<file path="src/rtl/branch_resolve_pred.sv">
// EX-stage branch resolution with 2-bit BHT training and stats.
// Optional BHT storage enabled by defining BRANCH_PRED_EN.
module branch_resolve_pred #(
  parameter int DATA_W    = 32,
  parameter int PC_W      = 32,
  parameter int BHT_IDX_W = 6,
  parameter int CNT_W     = 16
) (
  input  logic              clk,
  input  logic              rst_n,
  input  logic [PC_W-1:0]   lk_pc,
  output logic              lk_pred,
  input  logic              ex_valid,
  input  logic [2:0]        ex_op,
  input  logic [DATA_W-1:0] ex_rs,
  input  logic [DATA_W-1:0] ex_rt,
  input  logic [PC_W-1:0]   ex_pc,
  input  logic              ex_pred,
  input  logic              ex_stall,
  input  logic              stat_clr,
  output logic              res_valid,
  output logic              res_taken,
  output logic              res_mispredict,
  output logic [PC_W-1:0]   res_pc,
  output logic [CNT_W-1:0]  stat_branches,
  output logic [CNT_W-1:0]  stat_mispred
);

  logic              w_accept;
  logic              w_op_ok;
  logic              w_taken;
  logic              w_pred;
  logic              w_mis;
  logic              w_rs_neg;
  logic              w_rs_zero;
  logic              w_eq;
  logic              w_upd;
  logic              w_unused_lk;

  logic              r_valid;
  logic              r_taken;
  logic              r_mis;
  logic [PC_W-1:0]   r_pc;
  logic [CNT_W-1:0]  r_br;
  logic [CNT_W-1:0]  r_mp;

  assign w_accept  = ex_valid & ~ex_stall;
  assign w_rs_neg  = ex_rs[DATA_W-1];
  assign w_rs_zero = (ex_rs == '0);
  assign w_eq      = (ex_rs == ex_rt);
  assign w_upd     = w_accept & w_op_ok;

  // Evaluate the branch condition; reserved ops never take.
  always_comb begin
    w_taken = 1'b0;
    w_op_ok = 1'b1;
    unique case (ex_op)
      3'b000:  w_taken = w_eq;
      3'b001:  w_taken = ~w_eq;
      3'b010:  w_taken = w_rs_neg | w_rs_zero;
      3'b011:  w_taken = ~w_rs_neg & ~w_rs_zero;
      3'b100:  w_taken = w_rs_neg;
      3'b101:  w_taken = ~w_rs_neg;
      default: w_op_ok = 1'b0;
    endcase
  end

`ifdef BRANCH_PRED_EN
  localparam int NENT = 1 << BHT_IDX_W;

  logic [1:0]           r_bht [NENT];
  logic [BHT_IDX_W-1:0] w_lk_idx;
  logic [BHT_IDX_W-1:0] w_ex_idx;

  assign w_lk_idx = lk_pc[BHT_IDX_W+1:2];
  assign w_ex_idx = ex_pc[BHT_IDX_W+1:2];
  assign lk_pred  = r_bht[w_lk_idx][1];
  assign w_pred   = ex_pred;
  assign w_unused_lk =
    ^{lk_pc[PC_W-1:BHT_IDX_W+2], lk_pc[1:0]};

  // Train the saturating counter of the resolved branch.
  always_ff @(posedge clk or negedge rst_n) begin
    if (!rst_n) begin
      for (int i = 0; i < NENT; i++) begin
        r_bht[i] <= 2'b01;
      end
    end else if (w_upd) begin
      if (w_taken && r_bht[w_ex_idx] != 2'b11) begin
        r_bht[w_ex_idx] <= r_bht[w_ex_idx] + 2'd1;
      end else if (!w_taken && r_bht[w_ex_idx] != 2'b00) begin
        r_bht[w_ex_idx] <= r_bht[w_ex_idx] - 2'd1;
      end
    end
  end
`else
  assign lk_pred     = 1'b0;
  assign w_pred      = 1'b0;
  assign w_unused_lk = ^lk_pc;
`endif

  assign w_mis = w_op_ok ? (w_taken ^ w_pred) : ex_pred;

  // Register the resolution; payload holds when nothing is accepted.
  always_ff @(posedge clk or negedge rst_n) begin
    if (!rst_n) begin
      r_valid <= 1'b0;
      r_taken <= 1'b0;
      r_mis   <= 1'b0;
      r_pc    <= '0;
    end else begin
      r_valid <= w_accept;
      if (w_accept) begin
        r_taken <= w_taken;
        r_mis   <= w_mis;
        r_pc    <= ex_pc;
      end
    end
  end

  // Saturating statistics; clear wins over increment.
  always_ff @(posedge clk or negedge rst_n) begin
    if (!rst_n) begin
      r_br <= '0;
      r_mp <= '0;
    end else if (stat_clr) begin
      r_br <= '0;
      r_mp <= '0;
    end else if (w_upd) begin
      if (r_br != {CNT_W{1'b1}}) begin
        r_br <= r_br + 1'b1;
      end
      if (w_mis && r_mp != {CNT_W{1'b1}}) begin
        r_mp <= r_mp + 1'b1;
      end
    end
  end

  assign res_valid      = r_valid;
  assign res_taken      = r_taken;
  assign res_mispredict = r_mis;
  assign res_pc         = r_pc;
  assign stat_branches  = r_br;
  assign stat_mispred   = r_mp;

endmodule

</file>
<file path="config.mk">
export PLATFORM = ihp-sg13g2
export DESIGN_NAME = branch_resolve_pred
export DESIGN_NICKNAME = d
export VERILOG_FILES = /design/src/rtl/branch_resolve_pred.sv
export SDC_FILE = /design/constraint.sdc
export NUM_CORES = 1
export LEC_CHECK = 0
export BUFFER_PORTS_ARGS = -buffer_cell sg13g2_buf_2
export CORE_UTILIZATION = 52
export CTS_CLUSTER_SIZE = 4
export DETAILED_ROUTE_END_ITERATION = 8
export HOLD_SLACK_MARGIN = 0.02
export PLACE_DENSITY = 0.9
export SYNTH_ARGS = -nofsm -noshare
export SYNTH_HDL_FRONTEND = slang
export SYNTH_SLANG_ARGS = --single-unit
</file>
<file path="constraint.sdc">
create_clock -name clk -period 3.4 [get_ports clk]
set_input_delay 0.51 -clock clk [delete_from_list [all_inputs] [get_ports clk]]
set_output_delay 0.51 -clock clk [all_outputs]
set_load 0.02 [all_outputs]
</file>
==> run_results.csv, run 1 <==
group,metric,value,unit
die,initial_core_util,54.1,%
cts,post_cts_resized,0,
yosys,synth_area,0.00669,sq mm
timing,slew_headroom,90.8,%
yosys,synth-compound-area-share,2.39,%
global_routing,grt_pass1_wl,24000,microns
routing,wirelength,15900,microns
critical_path,cp-start-kind,"input pin",
power_and_ir_drop,power_density,229,mW/mm^2
global_routing,grt_usage,9.83,%
routing,drc,0,
layout,final_util,70.2,%
layout,final_nets,686,
cts,clk_pin_slew,0.03,ns
timing,fanout_violations,1,
timing,clock_skew,0.00337,ns
routing,drt_iter0_markers,232,
yosys,yosysUniqueCellTypes,33,
cts,clock_path_buffers,2,
critical_path,r2r-start,"stat_mispred[0]",
cts,clock_latency,0.33,ns
layout,fin_area,0.00868,sq mm
yosys,synthSimpleGateAreaFrac,22.1,%
die,die_width,148,microns
timing,max_freq,0.532,GHz
layout,diodes,0,
timing,final_hold_viol_count,0,
cts,cts_tree,"built",
critical_path,rrSetupSlack,1.90,ns
worst_hold_path,hold_path_end,"res_taken",
die,ios,205,
die,die_area,0.0220,sq mm
critical_path,path_class,"in2reg",
yosys,yosys-mux-area-fraction,12.8,%
timing,post-route-period-util,55.3,%
layout,area_delta_synth_final,29.9,%
cts,numCtsBuffers,17,
critical_path,crit_path_end_kind,"register",
critical_path,arrival,2.09,ns
routing,firstDrtPassIters,5,
yosys,synth_fp_nets,484,
layout,final_layout_size_suffix_gt1_share,37.1,%
critical_path,cpPeakStageDelay,0.22,ns
critical_path,reg2reg_depth,8,
critical_path,path_cells,"buf_2 > nor4_2 > nand4_1 > or2_1 > a21oi_2 > nand2_2 > buf_1 > buf_1 > nor4_1 > mux2_1",
global_routing,antenna_found_initial,0,
yosys,yosys_warnings,1,
cts,cts_root_buffer,"buf_4",
die,nWellTaps,0,
yosys,yosysSeqAreaShare,49.1,%
cts,holdBufCountCts,0,
run,cap_viol_max_count,0,
critical_path,critPathRequiredTime,3.61,ns
global_routing,grt_overflow,0,
layout,fillerInstances,539,
worst_hold_path,hold_depth,2,
yosys,syn_inst,347,
timing,tns,0,ns
global_routing,grt_max_degree,17,
routing,vias,3268,
critical_path,cpMaxStageDelayCell,"nor4_1",
cts,cts_setup_buffers,0,
routing,vias_per_cell,5.84,
cts,cts.htree.levels,4,
yosys,ys_seq_elements,67,
timing,grt_setup_unrepaired,"no",
placed_design,gp_congestion,0.611,
power_and_ir_drop,leakage,297,nW
layout,final_cells,560,
worst_hold_path,min_path_type,"reg2reg",
placed_design,placed_cell_area,0.00822,sq mm
timing,period_minus_slack,1.88,ns
yosys,synth-xor-area-share,9.55,%
die,fp.coreArea,0.0124,sq mm
status,violations,"fanout limit",
critical_path,crit_path_frequent_cell,"buf_1",
status,status,"finished, violations left",
timing,finalSetupViolCount,0,
routing,avgRoutedWirePerCell,28.4,microns
worst_hold_path,min-delay-start,"res_taken",
timing,drv_slew,0,
die,die_h,148,microns
placed_design,place_hpwl,12900,microns
cts,clock_sinks,67,
yosys,synth_comb_area_leader,"simple AND/OR/NAND/NOR gates",
routing,ant_nets,0,
critical_path,cp_max_fo,6,
critical_path,timing.rr.end,"stat_mispred[7]",
timing,tightestPinTransition,0.230,ns
placed_design,dp.cells,530,
die,row_count,29,
power_and_ir_drop,vdd_ir_drop_max,3.51,mV
yosys,synth-main-ff-cell,"dfrbpq_1",
yosys,syn_area_per_cell,19.3,sq um
placed_design,port-buffer-count,171,
global_routing,grt_pass1_vias,3396,
[critical path, delay by kind of cell]
kind | cells | cell delay [ns]
mux | 1 | 0.21
buf+inv | 3 | 0.41
simple gates | 5 | 0.83
compound gates | 1 | 0.11
[flip-flops by register name (all words and copies together), names as in the netlist]
| register | cells |
|---|---|
| res_valid | 1 |
| res_mispredict | 1 |
| res_pc | 32 |
| res_taken | 1 |
| stat_branches | 16 |
| stat_mispred | 16 |
[per-layer routing]
metal | vias to the layer above | global-route usage [%] | wire [microns]
Metal5 | - | 0 | 0
Metal4 | 0 | 0.0210 | 528
Metal3 | 90 | 15.9 | 7700
Metal2 | 1504 | 24.3 | 7670
Metal1 | 1674 | - | -
[report_power, final]
group | internal, W | switching (W) | total [W]
Combinational | 0.000117 | 0.000126 | 0.000244
Sequential | 0.00113 | 0.0000215 | 0.00115
Clock | 0.000365 | 0.000226 | 0.000591
Total | 0.00161 | 0.000374 | 0.00199
[layout make-up]
class                           count  area (sq um)  share of cell area (%)
Sequential cell                    67          3280                    37.8
Multi-Input combinational cell    254          3130                    36.1
Timing Repair Buffer              197          1740                    20.0
Clock buffer                       17           392                    4.51
Clock inverter                     13          70.8                   0.815
Inverter                           11          59.9                   0.690
Tie cell                            1          7.26                  0.0836
[placed cells by master, fill, tap and decap left out]
cell type  Yosys  layout
or3_1          1       1
nor3_1         8       8
and2_1         8       8
nor4_2         7       7
nor3_2         9       9
nor2b_1       15      15
buf_4          1       1
a21oi_1        6       6
nand2_1       17      17
and4_1         5       5
nand3b_1       1       1
buf_8          3      16
buf_1          7      26
nor4_1        12      12
buf_2          1     171
nand3_1       14      14
mux2_1        46      46
tielo          1       1
nand4_1        9       9
nor2_1        32      32
inv_1         11      24
mux2_2         1       1
nor2b_2        1       1
and3_1         3       3
dfrbpq_1      67      67
or2_1          3       3
nand2_2        1       1
o21ai_1       10      10
xor2_1        39      39
xnor2_1        5       5
a21oi_2        1       1
[kinds of logic (layout without fill, tap and decap cells)]
family / count (synthesis) / after routing
AOI/OAI and AO/OA: 17 / 17
xor gates and xnor gates: 44 / 44
buffers and inverters: 25 / 238
DFF: 67 / 67
muxes: 47 / 47
other: 1 / 1
and+or+nand+nor: 146 / 146
[cells in the mapped netlist (3+ instances only)]
library cell  count  area [sq um]
nor4_2            7           152
and2_1            8          72.6
and4_1            5          72.6
a21oi_1           6          54.4
nand2_1          17           123
nor2_1           32           232
and3_1            3          38.1
nand4_1           9          98.0
o21ai_1          10          90.7
nor3_1            8          72.6
inv_1            11          59.9
nor4_1           12           131
or2_1             3          27.2
mux2_1           46           835
buf_1             7          50.8
nor3_2            9           147
xor2_1           39           566
buf_8             3          70.8
dfrbpq_1         67          3280
nor2b_1          15           136
nand3_1          14           127
xnor2_1           5          72.6
[worst max path at each step]
stage	startpoint	end	slack, ns	cells past startpoint
floorplan	ex_rs[1]	stat_mispred[12]	1.67	8
global placement	ex_rs[5]	stat_mispred[7]	1.26	10
detailed placement	ex_rs[22]	stat_mispred[7]	1.23	10
CTS	ex_rs[22]	stat_mispred[7]	1.52	10
global route	ex_rs[12]	stat_mispred[7]	1.44	10
finish	ex_rs[12]	stat_mispred[7]	1.52	10
[through the flow]
stage | total power (W) | hold slack (ns) | setup slack, ns
after global placement | 0.00139 | 0.291 | 1.26
after floorplan | 0.00128 | 0.337 | 1.67
final | 0.00199 | 0.300 | 1.52
after global routing | 0.00205 | 0.321 | 1.44
after detailed placement | 0.00140 | 0.292 | 1.23
after CTS | 0.00200 | 0.301 | 1.52
Note: power is estimated with default switching activity, not from simulation.
==> run 2, diff against run 1 <==
--- a/config.mk
+++ b/config.mk
@@ -6,11 +6,11 @@
 export NUM_CORES = 1
 export LEC_CHECK = 0
 export BUFFER_PORTS_ARGS = -buffer_cell sg13g2_buf_2
-export CORE_UTILIZATION = 52
+export CORE_UTILIZATION = 48
 export CTS_CLUSTER_SIZE = 4
 export DETAILED_ROUTE_END_ITERATION = 8
 export HOLD_SLACK_MARGIN = 0.02
-export PLACE_DENSITY = 0.9
+export PLACE_DENSITY = 0.84
 export SYNTH_ARGS = -nofsm -noshare
 export SYNTH_HDL_FRONTEND = slang
 export SYNTH_SLANG_ARGS = --single-unit
==> constraint.sdc (replaced) <==
create_clock -name clk -period 1.89 [get_ports clk]
set_input_delay 0.2835 -clock clk [delete_from_list [all_inputs] [get_ports clk]]
set_output_delay 0.2835 -clock clk [all_outputs]
set_load 0.02 [all_outputs]
==> run_results.csv, run 2 (same netlist as run 1, synthesis figures left out) <==
group,metric,value,unit
power_and_ir_drop,vdd_ir_drop_max,11.3,mV
cts,clock_latency,0.33,ns
placed_design,dp.cells,535,
global_routing,grt_pass1_vias,3439,
die,initial_core_util,50.1,%
critical_path,cp-start-kind,"register",
layout,final_nets,691,
routing,vias_per_cell,5.64,
routing,wl_metal3,6960,microns
timing,clock_skew,0.00274,ns
routing,vias,3186,
routing,firstDrtPassIters,4,
power_and_ir_drop,power_density,409,mW/mm^2
die,nWellTaps,0,
die,row_count,30,
timing,post-route-period-util,79.9,%
run,cap_viol_max_count,0,
timing,fanout_violations,1,
routing,drc,0,
layout,fillerInstances,652,
timing,period_minus_slack,1.51,ns
layout,final_util,65.4,%
critical_path,path_class,"reg2reg",
global_routing,grt_usage,9.12,%
timing,finalSetupViolCount,0,
critical_path,rrSetupSlack,0.38,ns
cts,cts_root_buffer,"buf_4",
routing,wl_metal2,8400,microns
timing,tns,0,ns
global_routing,grt_pass1_wl,24000,microns
die,die_h,153,microns
die,die_area,0.0234,sq mm
timing,grt_setup_unrepaired,"no",
layout,layout_common_cells,"buf_2 (172), dfrbpq_1 (67), mux2_1 (46)",
critical_path,cp_max_fo,7,
routing,drt_iter0_markers,219,
layout,area_delta_synth_final,30.4,%
cts,cts.htree.levels,4,
cts,clk_pin_slew,0.03,ns
cts,holdBufCountCts,0,
timing,drv_slew,0,
layout,final_common_cell,"buf_2",
power_and_ir_drop,leakage,346,nW
worst_hold_path,min_path_type,"in2reg",
cts,clock_sinks,67,
placed_design,place_hpwl,12900,microns
status,violations,"fanout limit",
global_routing,grt_max_degree,17,
die,fp.coreArea,0.0133,sq mm
global_routing,antenna_found_initial,0,
cts,cts_tree,"built",
cts,clock_path_buffers,2,
timing,tightestPinTransition,0.248,ns
layout,diodes,0,
placed_design,port-buffer-count,171,
power_and_ir_drop,total_power,0.00357,W
routing,metal4_wirelength,289,microns
timing,slew_headroom,90.1,%
layout,final_cells,565,
die,ios,205,
timing,max_freq,0.662,GHz
status,status,"finished, violations left",
critical_path,crit_path_end_kind,"register",
routing,ant_nets,0,
layout,largest_reg_flops,32,
placed_design,gp_congestion,0.633,
routing,avgRoutedWirePerCell,27.7,microns
cts,numCtsBuffers,17,
critical_path,arrival,1.72,ns
layout,final_layout_size_suffix_gt1_share,37.0,%
timing,final_hold_viol_count,0,
cts,cts_setup_buffers,0,
global_routing,grt_overflow,0,
routing,wirelength,15600,microns
die,die_width,153,microns
cts,post_cts_resized,0,
critical_path,critPathRequiredTime,2.11,ns
[run 2: layout make-up]
cell class,instances,area [sq um],area share [%]
clock inverter,13,70.8,0.811
sequential,67,3280,37.6
clock buffer,17,392,4.49
tie,1,7.26,0.0832
timing repair buffer,202,1780,20.4
inverter,11,59.9,0.686
multi-input combinational,254,3130,35.9
[run 2: per-stage QoR]
stage | instance area (sq um) | hold slack, ns | setup slack [ns]
2_1_floorplan | 6690 | 0.337 | 0.386
3_5_place_dp | 8260 | 0.309 | 0.0539
3_3_place_gp | 8260 | 0.308 | 0.119
4_1_cts | 8720 | 0.129 | 0.393
6_report | 8720 | 0.140 | 0.380
5_1_grt | 8720 | 0.112 | 0.281
[run 2: final timing paths]
path | cells past startpoint | start | endpoint
worst max-delay path | 7 | stat_mispred[0] | stat_mispred[11]
worst min-delay path | 2 | ex_pc[14] | res_pc[14]
worst max register to register | 7 | stat_mispred[0] | stat_mispred[11]
worst min register to register | 1 | res_pc[14] | res_pc[14]
max in group asynchronous | 3 | rst_n | stat_mispred[11]
min in group asynchronous | 1 | rst_n | res_pc[27]
[run 2: per-layer routing]
| metal | GRT usage [%] | share of wire (%) | up-vias |
|---|---|---|---|
| Metal5 | 0 | 0 | - |
| Metal4 | 0.136 | 1.8 | 0 |
| Metal3 | 14.1 | 44 | 64 |
| Metal2 | 23.3 | 54 | 1435 |
| Metal1 | - | - | 1687 |
[run 2: critical path: stages, from the launching register on]
cell	delay, ns
dfrbpq_1	0.25
and4_1	0.23
and2_1	0.12
and2_1	0.13
and2_1	0.15
nand2_1	0.14
nor4_1	0.18
mux2_1	0.20
[run 2: where the power goes]
group / switching [W] / internal, W / total, W
logic: 0.000218 / 0.000212 / 0.000431
clock network: 0.000404 / 0.000658 / 0.00106
registers: 0.0000370 / 0.00204 / 0.00207
